[config.mk]
export PLATFORM = asap7
export DESIGN_NAME = layer2_mac
export DESIGN_NICKNAME = d
export VERILOG_FILES = /design/src/rtl/layer2_mac_pkg.sv /design/src/rtl/layer2_mac_sat_round.sv /design/src/rtl/layer2_mac.sv
export SDC_FILE = /design/constraint.sdc
export NUM_CORES = 1
export LEC_CHECK = 0
export ABC_CLOCK_PERIOD_IN_PS = 2130
export BUFFER_PORTS_ARGS = -buffer_cell BUFx4_ASAP7_75t_R
export CAP_MARGIN = 40
export CORE_MARGIN = 3
export CORE_UTILIZATION = 60
export CORNER = TC
export CTS_CLUSTER_SIZE = 30
export DETAILED_ROUTE_END_ITERATION = 10
export MAX_ROUTING_LAYER = M5
export PLACE_DENSITY_LB_ADDON = 0.12
export SYNTH_ARGS = -nofsm -noshare
export SYNTH_HDL_FRONTEND = slang
export SYNTH_HIERARCHICAL = 1
export SYNTH_MINIMUM_KEEP_SIZE = 0
export SYNTH_SLANG_ARGS = --single-unit
[constraint.sdc]
# times in ps, capacitances in fF
create_clock -name clk -period 2130 [get_ports clk]
set_clock_uncertainty 20 [all_clocks]
set_input_delay 319.5 -clock clk [delete_from_list [all_inputs] [get_ports clk]]
set_output_delay 319.5 -clock clk [all_outputs]
set_load 0.5 [all_outputs]
[src/rtl/layer2_mac_pkg.sv]
// layer2_mac_pkg
// Shared definitions for the second-layer multiply-accumulate block:
// default data format (Q8.8), layer dimensions, FSM state encoding and a
// reference round/saturate function at the default widths.
package layer2_mac_pkg;

  localparam int DW       = 16;         // signed data width
  localparam int FRAC     = 8;          // fractional bits
  localparam int N_HIDDEN = 10;         // activations per dot product
  localparam int N_OUT    = 10;         // output neurons
  localparam int AW       = 2*DW + 4;   // accumulator width (headroom for 16 products)

  typedef enum logic [1:0] {
    LOAD  = 2'd0,
    MAC   = 2'd1,
    DRAIN = 2'd2,
    EMIT  = 2'd3
  } state_t;

  // Round half up, arithmetic shift down by FRAC, clamp to the DW range.
  function automatic logic [DW-1:0] sat_round(input logic signed [AW-1:0] acc);
    logic signed [AW:0] rounded;
    logic signed [AW:0] shifted;
    logic signed [AW:0] sat_max;
    logic signed [AW:0] sat_min;
    sat_max = $signed({{(AW-DW+2){1'b0}}, {(DW-1){1'b1}}});
    sat_min = $signed({{(AW-DW+2){1'b1}}, {(DW-1){1'b0}}});
    rounded = $signed({acc[AW-1], acc}) + $signed({{(AW+1-FRAC){1'b0}}, 1'b1, {(FRAC-1){1'b0}}});
    shifted = rounded >>> FRAC;
    if (shifted > sat_max) begin
      sat_round = {1'b0, {(DW-1){1'b1}}};
    end else if (shifted < sat_min) begin
      sat_round = {1'b1, {(DW-1){1'b0}}};
    end else begin
      sat_round = shifted[DW-1:0];
    end
  endfunction

endpackage

[src/rtl/layer2_mac_sat_round.sv]
// l2_sat_round
// Combinational rounding and saturation of the wide dot-product
// accumulator down to a DW-bit fixed-point result.
// Ports:
//   acc    in  2*DW+4  signed accumulator, 2*FRAC fractional bits
//   result out DW      round-half-up, shifted, clamped result (FRAC frac bits)
module l2_sat_round
  import layer2_mac_pkg::*;
#(
  parameter int DW   = layer2_mac_pkg::DW,
  parameter int FRAC = layer2_mac_pkg::FRAC
) (
  input  logic signed [2*DW+3:0] acc,
  output logic        [DW-1:0]   result
);

  localparam int AW = 2*DW + 4;

  // One extra bit so the rounding constant can never wrap the sum.
  localparam logic signed [AW:0] ROUND   = $signed({{(AW+1-FRAC){1'b0}}, 1'b1, {(FRAC-1){1'b0}}});
  localparam logic signed [AW:0] SAT_MAX = $signed({{(AW-DW+2){1'b0}}, {(DW-1){1'b1}}});
  localparam logic signed [AW:0] SAT_MIN = $signed({{(AW-DW+2){1'b1}}, {(DW-1){1'b0}}});

  logic signed [AW:0] rounded;
  logic signed [AW:0] shifted;

  assign rounded = $signed({acc[AW-1], acc}) + ROUND;
  assign shifted = rounded >>> FRAC;

  always_comb begin
    result = shifted[DW-1:0];
    if (shifted > SAT_MAX) begin
      result = {1'b0, {(DW-1){1'b1}}};
    end else if (shifted < SAT_MIN) begin
      result = {1'b1, {(DW-1){1'b0}}};
    end
  end

endmodule

[src/rtl/layer2_mac.sv]
// layer2_mac
// Second neural-network layer: buffers N_HIDDEN hidden activations, then
// for each of N_OUT output neurons streams one weight row from an external
// SRAM (1-cycle read latency), accumulates the dot product and emits a
// rounded, saturated result.
// Ports:
//   clk        in   clock, all state on rising edge
//   reset      in   asynchronous active-low reset
//   act_valid  in   activation present on act_data
//   act_data   in   DW  signed hidden activation
//   act_ready  out  activation accepted this cycle (LOAD only)
//   w_rd       out  weight SRAM read strobe
//   w_addr     out  8   {row[3:0], k[3:0]}
//   w_data     in   DW  weight, valid one cycle after w_rd
//   res_valid  out  one-cycle pulse, m2result/res_row valid
//   res_row    out  4   output neuron index
//   m2result   out  DW  rounded, saturated dot product (held between pulses)
//   done       out  one-cycle pulse with the last row's result
//   busy       out  high outside LOAD
module layer2_mac
  import layer2_mac_pkg::*;
#(
  parameter int N_HIDDEN = layer2_mac_pkg::N_HIDDEN,
  parameter int N_OUT    = layer2_mac_pkg::N_OUT,
  parameter int DW       = layer2_mac_pkg::DW,
  parameter int FRAC     = layer2_mac_pkg::FRAC
) (
  input  logic          clk,
  input  logic          reset,
  input  logic          act_valid,
  input  logic [DW-1:0] act_data,
  output logic          act_ready,
  output logic          w_rd,
  output logic [7:0]    w_addr,
  input  logic [DW-1:0] w_data,
  output logic          res_valid,
  output logic [3:0]    res_row,
  output logic [DW-1:0] m2result,
  output logic          done,
  output logic          busy
);

  localparam int AW = 2*DW + 4;

  state_t                state_reg, state_next;
  logic [3:0]            cnt_reg;
  logic [3:0]            row_reg;
  logic [3:0]            k_reg;
  logic                  mac_v_reg;      // a product is due this cycle
  logic signed [DW-1:0]  act_q_reg;      // buffer entry paired with w_data
  logic signed [AW-1:0]  acc_reg;
  logic [DW-1:0]         m2result_reg;
  logic [3:0]            res_row_reg;
  logic                  res_valid_reg;
  logic                  done_reg;

  logic [DW-1:0]         act_buf [N_HIDDEN];

  logic                  accept;
  logic                  last_act;
  logic                  last_k;
  logic                  last_row;
  logic signed [2*DW-1:0] prod;
  logic signed [AW-1:0]  acc_sum;
  logic [DW-1:0]         sat_val;

  assign accept   = (state_reg == LOAD) && act_valid;
  assign last_act = (cnt_reg == 4'(N_HIDDEN-1));
  assign last_k   = (k_reg   == 4'(N_HIDDEN-1));
  assign last_row = (row_reg == 4'(N_OUT-1));

  assign prod    = act_q_reg * $signed(w_data);
  assign acc_sum = acc_reg + {{(AW-2*DW){prod[2*DW-1]}}, prod};

  // --- FSM: state register ---
  always_ff @(posedge clk or negedge reset) begin
    if (!reset) begin
      state_reg <= LOAD;
    end else begin
      state_reg <= state_next;
    end
  end

  // --- FSM: next state and control outputs ---
  always_comb begin
    state_next = state_reg;
    act_ready  = 1'b0;
    w_rd       = 1'b0;
    busy       = 1'b1;
    case (state_reg)
      LOAD: begin
        act_ready = 1'b1;
        busy      = 1'b0;
        if (act_valid && last_act) state_next = MAC;
      end
      MAC: begin
        w_rd = 1'b1;
        if (last_k) state_next = DRAIN;
      end
      DRAIN: state_next = EMIT;
      EMIT:  state_next = last_row ? LOAD : MAC;
      default: state_next = LOAD;
    endcase
  end

  assign w_addr = w_rd ? {row_reg, k_reg} : 8'h00;

  // --- activation buffer: written in LOAD, read registered so the entry
  // lines up with the weight arriving one cycle after w_rd ---
  always_ff @(posedge clk) begin
    if (accept) act_buf[cnt_reg] <= act_data;
    if (w_rd)   act_q_reg        <= $signed(act_buf[k_reg]);
  end

  // --- counters, accumulator and result registers ---
  always_ff @(posedge clk or negedge reset) begin
    if (!reset) begin
      cnt_reg       <= 4'd0;
      row_reg       <= 4'd0;
      k_reg         <= 4'd0;
      mac_v_reg     <= 1'b0;
      acc_reg       <= '0;
      m2result_reg  <= '0;
      res_row_reg   <= 4'd0;
      res_valid_reg <= 1'b0;
      done_reg      <= 1'b0;
    end else begin
      res_valid_reg <= 1'b0;
      done_reg      <= 1'b0;
      mac_v_reg     <= w_rd;
      if (mac_v_reg) acc_reg <= acc_sum;
      case (state_reg)
        LOAD: begin
          if (accept) begin
            cnt_reg <= cnt_reg + 4'd1;
            if (last_act) begin
              row_reg <= 4'd0;
              k_reg   <= 4'd0;
              acc_reg <= '0;
            end
          end
        end
        MAC: begin
          k_reg <= last_k ? 4'd0 : k_reg + 4'd1;
        end
        DRAIN: begin
          // The final product is folded in here, so the result is
          // registered on this edge and presented during EMIT.
          m2result_reg  <= sat_val;
          res_row_reg   <= row_reg;
          res_valid_reg <= 1'b1;
          done_reg      <= last_row;
        end
        EMIT: begin
          acc_reg <= '0;
          k_reg   <= 4'd0;
          if (last_row) begin
            row_reg <= 4'd0;
            cnt_reg <= 4'd0;
          end else begin
            row_reg <= row_reg + 4'd1;
          end
        end
        default: ;
      endcase
    end
  end

  l2_sat_round #(
    .DW   (DW),
    .FRAC (FRAC)
  ) u_sat_round (
    .acc    (acc_sum),
    .result (sat_val)
  );

  assign m2result  = m2result_reg;
  assign res_row   = res_row_reg;
  assign res_valid = res_valid_reg;
  assign done      = done_reg;

endmodule
[asap7_excerpts/config.mk]
# From asap7/config.mk (excerpt)
# The design's config.mk overrides what is set with ?=.
export DONT_USE_CELLS          = *x1p*_ASAP7* *xp*_ASAP7*
export DONT_USE_CELLS          += SDF* ICG*
export PLACE_DENSITY ?= 0.60
export MIN_ROUTING_LAYER       ?= M2
export MIN_CLK_ROUTING_LAYER   ?= M4
export MAX_ROUTING_LAYER       ?= M7
[asap7_excerpts/tech.lef]
# From asap7/lef/asap7_tech_1x_201209.lef (excerpt)
LAYER M2
  TYPE ROUTING ;
  DIRECTION HORIZONTAL ;
  WIDTH 0.018 ;
  PITCH 0.045 0.036 ;
END M2
LAYER M3
  TYPE ROUTING ;
  DIRECTION VERTICAL ;
  PITCH 0.036 ;
  WIDTH 0.018 ;
END M3
LAYER M4
  TYPE ROUTING ;
  DIRECTION HORIZONTAL ;
  PITCH 0.048 ;
  WIDTH 0.024 ;
END M4
LAYER M5
  TYPE ROUTING ;
  DIRECTION VERTICAL ;
  PITCH 0.048 ;
  WIDTH 0.024 ;
END M5
LAYER M6
  TYPE ROUTING ;
  DIRECTION HORIZONTAL ;
  PITCH 0.064 ;
  WIDTH 0.032 ;
END M6
LAYER M7
  TYPE ROUTING ;
  DIRECTION VERTICAL ;
  PITCH 0.064 ;
  WIDTH 0.032 ;
  TYPE ROUTING ;
  DIRECTION VERTICAL ;
END M7
# From asap7/lef/asap7sc7p5t_28_R_1x_220121a.lef (excerpt)
SITE asap7sc7p5t
  CLASS CORE ;
  SIZE 0.054 BY 0.270 ;
END asap7sc7p5t
[asap7_excerpts/setRC.tcl]
# From asap7/setRC.tcl (excerpt)
# kohm/um and fF/um, for estimates until the routed wires are extracted.
set_layer_rc -layer M2 -resistance 4.62311E-02 -capacitance 1.84542E-01
set_layer_rc -layer M3 -resistance 3.63251E-02 -capacitance 1.53955E-01
set_layer_rc -layer M4 -resistance 2.03083E-02 -capacitance 1.89434E-01
set_layer_rc -layer M5 -resistance 1.93005E-02 -capacitance 1.71593E-01
set_layer_rc -layer M6 -resistance 1.18619E-02 -capacitance 1.76146E-01
set_layer_rc -layer M7 -resistance 1.25311E-02 -capacitance 1.47030E-01
set_wire_rc -signal -resistance 3.23151E-02 -capacitance 1.73323E-01
set_wire_rc -clock -resistance 5.13971E-02 -capacitance 1.44549E-01
[asap7_excerpts/cells.lib]
/* Excerpt of the cell library that the flow read, with its values unchanged. It holds, for a
   selection of cell families, the type with the most total area after synthesis of run 1. It also
   covers part of the worst setup path after layout of run 1. Some of that path's arcs have their
   delay table, with only the index points near the path's slews and loads. Units and nominal
   conditions, the same in each file, are given once. Other cells, attributes and tables are
   omitted. */
/* asap7/lib/NLDM/asap7sc7p5t_AO_RVT_TT_nldm_211120.lib.gz */
library (asap7sc7p5t_AO_RVT_TT_nldm_211120) {
  delay_model : table_lookup;
  capacitive_load_unit (1,ff);
  leakage_power_unit : "1pW";
  time_unit : "1ps";
  voltage_unit : "1V";
  input_threshold_pct_fall : 50;
  input_threshold_pct_rise : 50;
  nom_temperature : 25;
  nom_voltage : 0.7;
  output_threshold_pct_fall : 50;
  output_threshold_pct_rise : 50;
  slew_lower_threshold_pct_fall : 10;
  slew_lower_threshold_pct_rise : 10;
  slew_upper_threshold_pct_fall : 90;
  slew_upper_threshold_pct_rise : 90;
  operating_conditions (PVT_0P7V_25C) {
    process : 1;
    temperature : 25;
    voltage : 0.7;
  }
  lu_table_template (delay_template_7x7_x1) {
    variable_1 : input_net_transition;
    variable_2 : total_output_net_capacitance;
  }
  cell (AO21x2_ASAP7_75t_R) {
    area : 0.10206;
    pin (Y) {
      direction : output;
      function : "(A1 * A2) + (B)";
      max_capacitance : 92.16;
      timing () {
        related_pin : "A1";
        timing_sense : positive_unate;
        timing_type : combinational;
        cell_rise (delay_template_7x7_x1) {
          index_1 ("20, 40, 80");
          index_2 ("1.44, 2.88");
          values ( \
            "23.6579, 27.293", \
            "27.4792, 31.2099", \
            "33.1814, 36.9999" \
          );
        }
      }
    }
    pin (A1) {
      direction : input;
      capacitance : 0.556339;
    }
    pin (A2) {
      direction : input;
      capacitance : 0.5718;
    }
    pin (B) {
      direction : input;
      capacitance : 0.572446;
    }
  }
}
/* asap7/lib/NLDM/asap7sc7p5t_SEQ_RVT_TT_nldm_220123.lib */
library (asap7sc7p5t_SEQ_RVT_TT_nldm_220123) {
  cell (DFFHQNx1_ASAP7_75t_R) {
    area : 0.2916;
    leakage_power () {
      value : 229.737;
    }
    pin (QN) {
      direction : output;
      function : "IQN";
      max_capacitance : 46.08;
    }
    pin (CLK) {
      direction : input;
      capacitance : 0.474736;
    }
    pin (D) {
      direction : input;
      capacitance : 0.558822;
    }
    ff (IQN,IQNN) {
      clocked_on : "CLK";
      next_state : "!D";
    }
  }
}
/* asap7/lib/NLDM/asap7sc7p5t_SIMPLE_RVT_TT_nldm_211120.lib.gz */
library (asap7sc7p5t_SIMPLE_RVT_TT_nldm_211120) {
  lu_table_template (delay_template_7x7_x1) {
    variable_1 : input_net_transition;
    variable_2 : total_output_net_capacitance;
  }
  cell (AND2x2_ASAP7_75t_R) {
    area : 0.08748;
    leakage_power () {
      value : 149.786;
    }
    pin (Y) {
      direction : output;
      function : "(A * B)";
      max_capacitance : 92.16;
    }
    pin (A) {
      direction : input;
      capacitance : 0.483326;
    }
    pin (B) {
      direction : input;
      capacitance : 0.526322;
    }
  }
  cell (AND3x1_ASAP7_75t_R) {
    area : 0.08748;
    pin (Y) {
      direction : output;
      function : "(A * B * C)";
      max_capacitance : 46.08;
      timing () {
        related_pin : "C";
        timing_sense : positive_unate;
        timing_type : combinational;
        cell_rise (delay_template_7x7_x1) {
          index_1 ("5, 10, 20, 40");
          index_2 ("0.72, 1.44, 2.88, 5.76");
          values ( \
            "23.3016, 27.0503, 33.5195, 45.324", \
            "24.2844, 28.0267, 34.4878, 46.3021", \
            "26.0358, 29.7683, 36.2138, 48.0218", \
            "28.9377, 32.7618, 39.3041, 51.1692" \
          );
        }
      }
    }
    pin (A) {
      direction : input;
      capacitance : 0.589755;
    }
    pin (B) {
      direction : input;
      capacitance : 0.553015;
    }
    pin (C) {
      direction : input;
      capacitance : 0.55229;
    }
  }
  cell (FAx1_ASAP7_75t_R) {
    area : 0.20412;
    leakage_power () {
      value : 212.189;
    }
    pin (CON) {
      direction : output;
      function : "(!A * !B) + (!A * !CI) + (!B * !CI)";
      max_capacitance : 46.08;
    }
    pin (SN) {
      direction : output;
      function : "(A * B * !CI) + (A * !B * CI) + (!A * B * CI) + (!A * !B * !CI)";
      max_capacitance : 46.08;
      timing () {
        related_pin : "CI";
        timing_sense : non_unate;
        timing_type : combinational;
        cell_fall (delay_template_7x7_x1) {
          index_1 ("20, 40, 80");
          index_2 ("2.88, 5.76, 11.52");
          values ( \
            "82.2491, 136.04, 243.568", \
            "88.4718, 142.082, 249.458", \
            "101.212, 154.739, 262.214" \
          );
        }
      }
    }
    pin (A) {
      direction : input;
      capacitance : 1.82696;
    }
    pin (B) {
      direction : input;
      capacitance : 1.99671;
    }
    pin (CI) {
      direction : input;
      capacitance : 1.49446;
    }
  }
  cell (OR2x2_ASAP7_75t_R) {
    area : 0.08748;
    pin (Y) {
      direction : output;
      function : "(A) + (B)";
      max_capacitance : 92.16;
      timing () {
        related_pin : "B";
        timing_sense : positive_unate;
        timing_type : combinational;
        cell_rise (delay_template_7x7_x1) {
          index_1 ("20, 40");
          index_2 ("1.44, 2.88");
          values ( \
            "22.9323, 26.2979", \
            "28.5069, 31.9444" \
          );
        }
      }
    }
    pin (A) {
      direction : input;
      capacitance : 0.506717;
    }
    pin (B) {
      direction : input;
      capacitance : 0.520764;
    }
  }
}
# Word level (Yosys, flattened, before mapping)

Memory sizes are Yosys's and may differ from the RTL's. A register that Yosys moved wholly into a read port is not among the register bits.
Index checks and enable logic that the tools add are counted.

Reduce and logical (&&, ||, !) cells: 9
Magnitude comparators: 2
$add $sub $neg: 5
Eq/ne operators: 11
Multipliers: 1
Muxes and demuxes: 27

Operators with widths:

| kind                                                                              | count |
|---|---|
| 36-bit 2-to-1 mux                                                                 | 3 |
| 36-bit one-hot mux with 2 select lines                                            | 1 |
| 36-bit by 9-bit adder with 37-bit output, second input constant                   | 1 |
| 36-bit adder                                                                      | 1 |
| 16-bit by 16-bit multiplier with 32-bit output                                    | 1 |
| 16-bit 2-to-1 mux                                                                 | 2 |
| 29-bit by 16-bit greater-than comparator with 1-bit output, second input constant | 1 |
| 29-bit by 16-bit less-than comparator with 1-bit output, second input constant    | 1 |
| 4-bit 2-to-1 mux                                                                  | 6 |
| 4-bit one-hot mux with 2 select lines                                             | 2 |
| 4-bit by 1-bit adder with 4-bit output, second input constant                     | 3 |
| 4-bit equality test, second input constant                                        | 3 |
| 4-bit one-hot mux with 3 select lines                                             | 1 |
| 3-bit AND reduction                                                               | 3 |
| 1-bit 2-to-1 mux                                                                  | 8 |
| 8-bit 2-to-1 mux                                                                  | 1 |
| 2-bit inequality test, second input constant                                      | 4 |
| 2-bit one-hot mux with 4 select lines                                             | 1 |
| 2-bit equality test, second input constant                                        | 2 |
| 2-bit 2-to-1 mux                                                                  | 2 |
| 3-bit nonzero test                                                                | 1 |
| 2-bit by 1-bit equality test with 1-bit output, second input constant             | 1 |
| 1-bit logical AND                                                                 | 2 |
| 2-bit logical NOT                                                                 | 1 |
| 3 further kinds                                                                   | 3 |

Memory bits (writable): 160
Flip-flop bits (word level): 73
Logic and storage cells: 66
Output and inout bits: 33
Input bits: 35
Memories: 1

Memory list:

| name    | depth | bits a word | read ports | clocked after Yosys merged registers in | wr ports | RTL line         | text |
|---|---|---|---|---|---|---|---|
| act_buf | 10    | 16          | 1          | 1                                       | 1        | layer2_mac.sv:57 | `logic [DW-1:0] act_buf [N_HIDDEN];` |

# Longest topological paths before layout

Gate-level depths: netlist of run 1.

Depth after elaboration: 6
Mapped depth: 46
Depth with buffers taken out: 40

# Hierarchy

Netlist of run 1, hierarchy kept.

By module, submodules not included:

| module       | sequential area each (um2) | instances | cells an instance | area an instance (um2) |
|---|---|---|---|---|
| layer2_mac   | 78.994                     | 1         | 2942              | 349.526 |
| l2_sat_round | 0.000                      | 1         | 125               | 14.638 |

# Worst setup path before layout of run 1

No wires, ideal clock.

Path type: input port to flip-flop
Start: input w_data[2]
End: register m2result_reg[5], in the netlist m2result[5]
Data arrival time: 1655.6 ps
Data required time: 2090.0 ps
Stages: 40
Slack: 434.4 ps
Cells stage by stage: BUFx2 > BUFx2 > BUFx2 > AND2x2 > FAx1 > INVx1 > FAx1 > XOR2x2 > AND3x1 > OR2x2 > XOR2x2 > FAx1 > INVx1 > FAx1 > MAJx2 > OA211x2 > OR4x1 > AO22x1 > (+4 left out) > XOR2x2 > XNOR2x2 > OR3x1 > OR3x1 > OR3x1 > NOR3x1 > OR2x2 > XOR2x2 > AND5x1 > AND3x1 > AND4x1 > OR2x2 > AND5x1 > AO31x2 > BUFx6f > AO21x2 > AND3x1 > AO21x1

Longest elaborated chain between the ends: 6
Elaborated cells on any way between the ends: 7

Ends and longest elaborated chain:

| item                                                    | RTL line                   | text |
|---|---|---|
| start, declared                                         | layer2_mac.sv:35           | `input logic [DW-1:0] w_data,` |
| 16-bit by 16-bit multiplier with 32-bit output (*)      | layer2_mac.sv:72           | `assign prod = act_q_reg * $signed(w_data);` |
| 36-bit adder (*)                                        | layer2_mac.sv:73           | `assign acc_sum = acc_reg + {{(AW-2*DW){prod[2*DW-1]}}, prod};` |
| named net acc_sum[32]                                   | layer2_mac.sv:64           | `logic signed [AW-1:0] acc_sum;` |
| 36-bit by 9-bit adder with 37-bit output (*)            | layer2_mac_sat_round.sv:27 | `assign rounded = $signed({acc[AW-1], acc}) + ROUND;` |
| 29-bit by 16-bit less-than comparator with 1-bit output | layer2_mac_sat_round.sv:34 | `end else if (shifted < SAT_MIN) begin` |
| 16-bit 2-to-1 mux                                       | layer2_mac_sat_round.sv:34 |  |
| 16-bit 2-to-1 mux (*)                                   | layer2_mac_sat_round.sv:32 | `if (shifted > SAT_MAX) begin` |
| named net sat_val[5]                                    | layer2_mac.sv:65           | `logic [DW-1:0] sat_val;` |
| end signal, assigned                                    | layer2_mac.sv:149          | `m2result_reg <= sat_val;` |
| end, declared                                           | layer2_mac.sv:52           | `logic [DW-1:0] m2result_reg;` |

The timed path passes the listed nets; every way through them passes the cells marked *.
A chain may end at the register's enable or synchronous reset.

# Worst setup path after layout of run 1

Start: input w_data[2]
End: register m2result_reg[8], in the netlist m2result[8]

Same word-level chain as after synthesis.

# Use of the excerpt's cells after synthesis of run 1

Cells by type:

| cell type        | count | total area (um2) |
|---|---|---|
| DFFHQNx1         | 176   | 51.322 |
| FAx1             | 232   | 47.356 |
| AND2x2           | 326   | 28.518 |
| AND3x1           | 98    | 8.573 |
| OR2x2            | 77    | 6.736 |
| AO21x2           | 11    | 1.123 |
| other types (47) | 2147  | 220.537 |
| all cells        | 3067  | 364.165 |

# Cell delays on the worst setup path of the routed design of run 1

Extracted parasitics: loads include the wires, and delays are computed at the effective capacitance, not at the whole load.

Path type: input port to flip-flop
Arrival at the input port: 319.5 ps

Arcs:

| cell type      | pins      | edge in and out | input wire delay (ps) | slew at the input (ps) | fanout | load capacitance (fF) | arc delay (ps) | output arrival (ps) |
|---|---|---|---|---|---|---|---|---|
| BUFx4          | A -> Y    | fall -> fall    | 0.5                   | 1.6                    | 26     | 22.11                 | 39.4           | 359.4 |
| NAND2x1        | B -> Y    | fall -> rise    | 6.1                   | 54.3                   | 2      | 1.68                  | 26.8           | 392.3 |
| INVx1          | A -> Y    | rise -> fall    | 0.2                   | 43.2                   | 3      | 3.54                  | 27.6           | 420.1 |
| FAx1           | A -> CON  | fall -> rise    | 0.2                   | 33.6                   | 2      | 1.32                  | 32.4           | 452.6 |
| FAx1           | CON -> SN | rise -> fall    | 0.0                   | 44.7                   | 1      | 0.79                  | 19.4           | 472.0 |
| INVx1          | A -> Y    | fall -> rise    | 0.1                   | 29.6                   | 2      | 1.74                  | 19.2           | 491.3 |
| XNOR2x2        | A -> Y    | rise -> fall    | 0.1                   | 22.9                   | 2      | 1.53                  | 39.4           | 530.8 |
| XOR2x2         | A -> Y    | fall -> fall    | 0.1                   | 12.3                   | 1      | 1.64                  | 28.8           | 559.7 |
| FAx1           | CI -> CON | fall -> rise    | 0.1                   | 12.6                   | 6      | 4.45                  | 50.5           | 610.3 |
| FAx1           | CON -> SN | rise -> fall    | 0.0                   | 96.1                   | 1      | 0.69                  | 24.9           | 635.2 |
| INVx1          | A -> Y    | fall -> rise    | 0.0                   | 31.5                   | 1      | 1.57                  | 19.0           | 654.2 |
| FAx1           | CI -> SN  | rise -> fall    | 0.1                   | 22.0                   | 3      | 4.57                  | 113.1          | 767.4 |
| (+17 left out) | n/a       | n/a             | n/a                   | n/a                    | n/a    | n/a                   | n/a            | n/a |
| NOR3x1         | C -> Y    | fall -> rise    | 0.2                   | 17.6                   | 3      | 2.47                  | 22.3           | 1387.9 |
| OR2x2          | A -> Y    | rise -> rise    | 0.1                   | 32.0                   | 1      | 1.02                  | 26.5           | 1414.5 |
| XOR2x2         | B -> Y    | rise -> rise    | 0.1                   | 9.7                    | 3      | 2.11                  | 25.8           | 1440.4 |
| AND5x1         | E -> Y    | rise -> rise    | 0.2                   | 15.7                   | 2      | 2.38                  | 48.6           | 1489.2 |
| AND3x1         | C -> Y    | rise -> rise    | 0.3                   | 30.9                   | 2      | 1.47                  | 31.5           | 1521.0 |
| AND4x1         | B -> Y    | rise -> rise    | 0.2                   | 19.6                   | 2      | 1.26                  | 34.2           | 1555.3 |
| OR2x2          | B -> Y    | rise -> rise    | 0.1                   | 20.3                   | 1      | 0.63                  | 21.1           | 1576.5 |
| AND5x1         | D -> Y    | rise -> rise    | 0.1                   | 7.6                    | 1      | 1.32                  | 42.6           | 1619.1 |
| AO31x2         | A3 -> Y   | rise -> rise    | 0.2                   | 21.3                   | 15     | 10.84                 | 42.8           | 1662.1 |
| AO21x2         | A1 -> Y   | rise -> rise    | 3.8                   | 57.8                   | 1      | 0.64                  | 27.9           | 1693.8 |
| AND3x1         | C -> Y    | rise -> rise    | 0.0                   | 9.5                    | 1      | 0.85                  | 24.8           | 1718.7 |
| AO21x1         | B -> Y    | rise -> rise    | 0.1                   | 17.0                   | 1      | 0.62                  | 17.2           | 1736.0 |

Data arrival time: 1736.0 ps
Data required time: 2172.2 ps
Slack: 436.2 ps

==> results.ini, run 1 <==
[logic_synthesis]
synth_fa_ha_area_share_pct=15.2
async_flop_share_pct=29.3
synthTopCellsByCount=INVx1, AND2x2, FAx1
syn-instance-count=3067
ys_seq_elements=249
synth-xor-area-share_pct=10.0
synth-simple-area-share_pct=25.4
synthTopCellsByArea=DFFHQNx1, FAx1, AND2x2
ys.flop_type=DFFHQNx1
syn_area_per_cell_um2=0.119
synth.top_cell.area_share_pct=14.1
yosys_warnings=33
yosysMostFrequentCell=INVx1
synth.distinct_cells=53
syn-cell-area_um2=364
synth_top_area_cell=DFFHQNx1
synth-compound-area-share_pct=17.7
synth_comb_area_leader=simple AND/OR/NAND/NOR gates
yosysSeqAreaShare_pct=21.7

[timing]
hold_violations=0
min_period_ps=1694
timing.final.crit_share_pct=79.5
relSlewSlack_pct=32.7
final.setup.tns_ps=0
worstMarginPinSlew_ps=215
setup_viol=0
timing.fmax_mhz=590
rsz0062_at_grt=false
maxSlewViolCount=0

[detailed_routing]
detail-route-antenna-nets=0
dr_total_vias=24900
routedWlPerCell_um=2.29
via_per_inst=7.65
drtIter0Drc=668
drcViolationCount=0
firstDrtPassIters=4
routed_wl_um=7450

[setup_path]
critPathSlowestCell=FAx1
path_delay_family=simple AND/OR/NAND/NOR gates
end_kind=register
start_kind=input pin
slowest_delay_ps=113
crit_top_cell=FAx1
cp.arrival_ps=1736
path_max_fanout=26
crit_buf_inv=4
path_class=input pin to register
cp_data_required_time_ps=2172

[clocking]
postCtsSetupBuffers=0
cts.sinks=249
htreeDepth=1
cts-root-buf=BUFx8
clk_latency_ps=85
cts_made_buffers=15
cts.path.max_buffers=3
cts_resized=0
cts_tree=built
ctsHoldBuffers=0
path_clk_slew_ps=17

[place]
dp_hpwl_um=5690
place.gp.congestion=0.682
port_buffers=67
dpl_cell_area_um2=367

[outcome]
status=complete, no violations

[floorplan]
die_h_um=30.6
dieArea_um2=939
die_x_um=30.6
rows=90
coreArea_um2=597
start_util_pct=61.0
ios=68

[global_routing]
grt_usage_pct=12.3
grt_pass1_wl_um=12000
grt_pass1_vias=23300
grt_max_degree=112
grt-ovfl-total=0

[finish]
final_area_um2=374
fin_util_pct=62.6
largest_reg_flops=160
synthToLayoutAreaGrowth_pct=2.57
nFillCells=3200
drive_gt1_share_pct=35.2
diodes=0
fin_nets=3331

[job]
maxCapViolations=0

[min_path]
hold_class=register to register

-- cell usage in the layout, fill, tap and decap left out, types with 5 or more instances in the layout --
cell type,n
AOI21x1,20
INVx1,516
AO211x2,12
AO222x2,8
AND2x2,326
DFFHQNx1,176
NOR3x1,5
OAI21x1,40
AO22x1,6
AO21x1,210
NAND2x1,198
OAI22x1,5
NAND3x1,14
AND5x1,9
OA21x2,137
OR2x2,77
XOR2x2,88
AO221x1,15
OA211x2,93
XNOR2x2,134
OA31x2,9
BUFx4,67
AND3x1,98
BUFx16f,12
FAx1,232
TIEHIx1,73
NOR2x1,162
OR3x1,62
MAJx2,61
OR4x1,25
AO32x1,6
AO21x2,11
OR5x1,6
DFFASRHQNx1,73
AND4x1,26
BUFx3,13
-- final timing paths --
kind	from	end	slack, ps	cells past startpoint
min reg2reg	act_buf[4][13]	act_buf[4][13]	44	2
min	act_buf[4][13]	act_buf[4][13]	44	2
max in group asynchronous	reset	acc_reg[19]	1786	1
min in group asynchronous	reset	res_valid	237	1
max reg2reg	act_q_reg[2]	m2result[8]	544	38
max	w_data[2]	m2result[8]	436	39
-- metal layers --
layer	vias to the layer above	track usage (%)	wire (um)
M7	-	-	0
M6	0	-	0
M5	0	1.19	144
M4	112	1.57	651
M3	1409	19.9	3740
M2	14200	23.1	2920
M1	9170	-	-
-- metrics by stage --
stage                     hold slack [ps]  instances  worst slack (ps)
after floorplan                      43.0       3139               434
after global placement               44.2       3225               387
after detailed placement             44.2       3225               363
after CTS                            44.3       3248               451
after global routing                 46.3       3250               401
final                                44.1       3250               436
-- final cells by class --
cell class | count | area [um^2] | share of cell area [%]
tap | 180 | 5.25 | 1.41
tie | 73 | 3.19 | 0.855
multi-input combinational | 2124 | 249 | 66.6
inverter | 518 | 22.7 | 6.08
timing repair buffer | 83 | 9.00 | 2.41
clock inverter | 3 | 0.583 | 0.156
sequential | 249 | 79.0 | 21.1
clock buffer | 20 | 4.86 | 1.30
-- tightest hold or removal path, cell delays in order (launching register included) --
cell      delay [ps]
DFFHQNx1          52
NAND2x1           10
OA21x2            16
-- cell families (layout without fill, tap and decap cells) --
family / Yosys count / in the layout
DFF: 249 / 249
AOI/OAI and AO/OA: 587 / 587
buffers and inverters: 693 / 624
xor gates and xnor gates: 227 / 227
adders and majority gates: 293 / 293
and+or+nand+nor: 1017 / 1017
other: 1 / 73
Power of run 1 is not shown: default switching activity piles up to over one toggle a cycle in this logic, so the estimate is an artifact.
==> inputs of run 2 (changes only) <==
ABC_CLOCK_PERIOD_IN_PS = 1365   (was 2130)
CORE_UTILIZATION = 58   (was 60)
clock period = 1365 ps   (was 2130 ps; I/O delays follow)
==> results.ini, run 2 (synthesis gave the netlist of run 1 again) <==
[floorplan]
ios=68  ; unchanged
rows=91  ; +1.1%
die_h_um=31.1  ; +1.4%
dieArea_um2=965  ; +2.8%
die_x_um=31.1  ; +1.4%
coreArea_um2=614  ; +2.9%
start_util_pct=59.3  ; -1.7 points

[detailed_routing]
detail-route-antenna-nets=0  ; unchanged
routedWlPerCell_um=2.11  ; -8.0%
firstDrtPassIters=4  ; unchanged
wl_m4_um=775  ; +19%
via_per_inst=7.19  ; -6.0%
wl_m3_um=3940  ; +5.3%
wl_m2_um=2850  ; -2.3%
drtIter0Drc=582  ; -13%
dr_total_vias=26400  ; +6.2%
drcViolationCount=0  ; unchanged
routed_wl_um=7750  ; +4.0%

[outcome]
failed_checks=setup timing
status=finished with violations

[timing]
timing.fmax_mhz=721
min_period_ps=1387
final.setup.tns_ps=-258  ; -258 ps
setup_viol=15  ; +15
worstMarginPinSlew_ps=264  ; +48.7 ps
relSlewSlack_pct=17.5  ; -15 points
hold_ws_ps=44.5  ; +0.378 ps
rsz0062_at_grt=true
setup_ws_ps=-21.7  ; -458 ps
timing.final.crit_share_pct=102
maxSlewViolCount=0  ; unchanged
hold_violations=0  ; unchanged

[place]
dpl_cell_area_um2=402  ; +9.5%
port_buffers=67  ; unchanged
placedCellCount=3614  ; +12%
dp_hpwl_um=6220  ; +9.4%
place.gp.congestion=0.699  ; +2.6%

[setup_path]
cp.arrival_ps=1442  ; -294 ps
path_max_fanout=8  ; -69%
slowest_delay_ps=58  ; -55 ps
critPathSlowestCell=FAx1
cp_data_required_time_ps=1420  ; -752 ps
end_kind=register
crit_top_cell=FAx1
start_kind=input pin
path_class=input pin to register

[clocking]
clk_latency_ps=87  ; +2 ps
cts.path.max_buffers=3  ; unchanged
cts_tree=built
path_clk_slew_ps=15  ; -2 ps
cts.sinks=249  ; unchanged
ctsHoldBuffers=0  ; unchanged
cts-root-buf=BUFx8
htreeDepth=1  ; unchanged
cts_made_buffers=16  ; +1

[finish]
final_area_um2=414  ; +11%
diodes=0  ; unchanged
final_common_cell=INVx1
fin_nets=3747  ; +12%
drive_gt1_share_pct=43.3  ; +8.1 points
fin_cells=3672  ; +13%
largest_reg_flops=160  ; unchanged
synthToLayoutAreaGrowth_pct=13.7
final_cell_mix=INVx1, BUFx3, AND2x2

[global_routing]
grt-ovfl-total=0  ; unchanged
grt_pass1_vias=25100  ; +7.5%
grt_max_degree=98  ; -13%
grt_usage_pct=12.5  ; +0.16 points
grt_pass1_wl_um=12600  ; +5.2%

[min_path]
hold_class=register to register

[job]
maxCapViolations=0  ; unchanged

run 2: cell types whose count changed in the layout (fill, tap and decap cells not counted), sizes merged:
cell	delta
BUF	+415
CKINVDC	+2
AO31	+1
INV	+1
OA31	+1
run 2: critical path, delay by kind of cell:
kind | cells | cell delay [ps]
compound gates | 9 | 276
buf+inv | 8 | 158
fa+ha+maj | 7 | 319
simple gates | 13 | 376
xor+xnor | 3 | 98
run 2: worst paths after layout:
check                      slack (ps)           from  depth (start not counted)             to
min in group asynchronous         121          reset                          1     row_reg[1]
max in group asynchronous        1135          reset                          1     acc_reg[4]
setup reg to reg                   -2   act_q_reg[4]                         37    m2result[9]
hold / removal                     44  act_buf[4][7]                          2  act_buf[4][7]
hold reg to reg                    44  act_buf[4][7]                          2  act_buf[4][7]
setup / recovery                  -22      w_data[1]                         40    m2result[9]
run 2: area by class of cell:
class                           instances  area [um^2]
Inverter                              518         22.8
Clock buffer                           22         5.60
Sequential cell                       249         79.0
Tap cell                              182         5.31
Fill cell                            3304          200
Timing Repair Buffer                  496         46.0
Multi-Input combinational cell       2126          251
Tie cell                               73         3.19
Clock inverter                          6         1.28
run 2: what timing repair did:
action                     4_1_cts  5_1_grt
gates resized for setup         26       10
setup endpoints to repair       15       15
setup buffers                   19        9
gates cloned                     2        0
pin swaps                       51        9
run 2: per-layer routing:
layer / GRT usage [%] / vias up / share of wire, %
M1: - / 10000 / -
M4: 1.61 / 126 / 10
M7: - / - / 0
M2: 22.7 / 14700 / 37
M3: 20.5 / 1526 / 51
M5: 1.41 / 0 / 2.3
M6: - / 0 / 0
run 2: metrics by stage:
| step | util [%] | setup slack (ps) |
|---|---|---|
| global placement | 65.5 | -121 |
| global route | 67.4 | -49.1 |
| detailed placement | 65.5 | -149 |
| floorplan | - | -152 |
| CTS | 67.2 | -12.3 |
| finish | 67.4 | -21.7 |
Power of run 2 is left out for the same reason.
==> inputs of run 3 (changes only) <==
ABC_CLOCK_PERIOD_IN_PS = 1665   (was 1365)
CORE_UTILIZATION = 60   (was 58)
clock period = 1665 ps   (was 1365 ps; I/O delays follow)
==> results.ini, run 3 (synthesis gave the netlist of run 1 again) <==
[timing]
final.setup.tns_ps=0  ; +258 ps
setup_ws_ps=65.2  ; +86.9 ps
timing.final.crit_share_pct=96.1
hold_ws_ps=44.5  ; +0.0314 ps
setup_viol=0  ; -15
timing.fmax_mhz=625
hold_violations=0  ; unchanged
relSlewSlack_pct=3.57  ; -14 points
rsz0062_at_grt=false
maxSlewViolCount=0  ; unchanged
min_period_ps=1600
worstMarginPinSlew_ps=309  ; +44.6 ps

[clocking]
path_clk_slew_ps=17  ; about the same
cts.sinks=249  ; unchanged
cts-root-buf=BUFx8
cts.path.max_buffers=3  ; unchanged
ctsHoldBuffers=0  ; unchanged
cts_resized=0  ; -100%
htreeDepth=1  ; unchanged
cts_made_buffers=16  ; unchanged
postCtsSetupBuffers=0  ; -19
cts_tree=built
clk_latency_ps=89  ; +2 ps

[setup_path]
cp.arrival_ps=1643  ; +201 ps
path_max_fanout=15  ; +7
start_kind=input pin
end_kind=register
cp_data_required_time_ps=1708  ; +288 ps
slowest_delay_ps=101  ; +43 ps
crit_top_cell=FAx1
path_class=input pin to register
critPathSlowestCell=FAx1

[detailed_routing]
wl_m3_um=3690  ; -6.3%
routedWlPerCell_um=2.28  ; +8.1%
firstDrtPassIters=4  ; unchanged
detail-route-antenna-nets=0  ; unchanged
wl_m2_um=2930  ; +2.8%
drtIter0Drc=655  ; +13%
wl_m4_um=706  ; -8.9%
drcViolationCount=0  ; unchanged
dr_total_vias=25100  ; -4.9%
routed_wl_um=7450  ; -3.9%
via_per_inst=7.69  ; +6.9%

[floorplan]
ios=68  ; unchanged
die_h_um=30.6  ; -1.4%
dieArea_um2=939  ; -2.7%
die_x_um=30.6  ; -1.4%
start_util_pct=61.0  ; +1.7 points
coreArea_um2=597  ; -2.8%
rows=90  ; -1.1%

[min_path]
hold_class=register to register

[job]
maxCapViolations=0  ; unchanged

[finish]
nFillCells=3228  ; -2.3%
drive_gt1_share_pct=35.5  ; -7.7 points
fin_util_pct=62.8  ; -4.6 points
synthToLayoutAreaGrowth_pct=2.99
final_common_cell=INVx1
fin_nets=3343  ; -11%
final_cell_mix=INVx1, AND2x2, FAx1
diodes=0  ; unchanged
largest_reg_flops=160  ; unchanged

[place]
port_buffers=67  ; unchanged
post-place-ws_ps=-15.4  ; +134 ps
dp_hpwl_um=5740  ; -7.7%
place.gp.congestion=0.675  ; -3.5%

[global_routing]
grt_pass1_wl_um=11800  ; -6.1%
grt-ovfl-total=0  ; unchanged
grt_max_degree=105  ; +7.1%
grt_pass1_vias=22700  ; -9.3%
grt_usage_pct=12.2  ; -0.32 points

[outcome]
status=complete, no violations

[run 3: worst max-delay path: cells and delay by family]
| kind | cells | cell delay [ps] |
|---|---|---|
| AOI/OAI and AO/OA | 8 | 246 |
| buffers and inverters | 5 | 139 |
| adders and majority gates | 7 | 382 |
| xor gates and xnor gates | 4 | 162 |
| and+or+nand+nor | 14 | 454 |
[run 3: routing by layer]
layer	global-route usage, %	share of wire [%]	vias to the layer above
M5	0.846	1.7	0
M3	19.5	50	1472
M4	1.51	9.5	130
M6	-	0	0
M1	-	-	9202
M2	23.2	39	14300
M7	-	0	-
[run 3: layout make-up]
class	count	area, um^2	area share [%]
inverter	518	22.7	6.06
tap	180	5.25	1.40
multi-input combinational	2124	249	66.4
tie	73	3.19	0.851
clock buffer	24	5.93	1.58
sequential	249	79.0	21.1
timing repair buffer	94	9.26	2.47
clock inverter	4	0.773	0.206
[run 3: path summary, 6_finish.rpt]
| check | startpoint | end | slack (ps) | cells after the start |
|---|---|---|---|---|
| setup / recovery | w_data[2] | m2result[6] | 65 | 38 |
| hold / removal | act_buf[9][5] | act_buf[9][5] | 45 | 2 |
| setup reg to reg | act_q_reg[6] | m2result[6] | 136 | 37 |
| hold reg to reg | act_buf[9][5] | act_buf[9][5] | 45 | 2 |
| max in group asynchronous | reset | acc_reg[19] | 1393 | 1 |
| min in group asynchronous | reset | res_row[3] | 164 | 1 |
[run 3: per-stage QoR]
stage,instance area [um^2],std cells
detailed placement,368,3238
finish,375,3266
CTS,375,3266
global route,375,3266
floorplan,367,3139
global placement,368,3238
Power of run 3 is left out for the same reason.
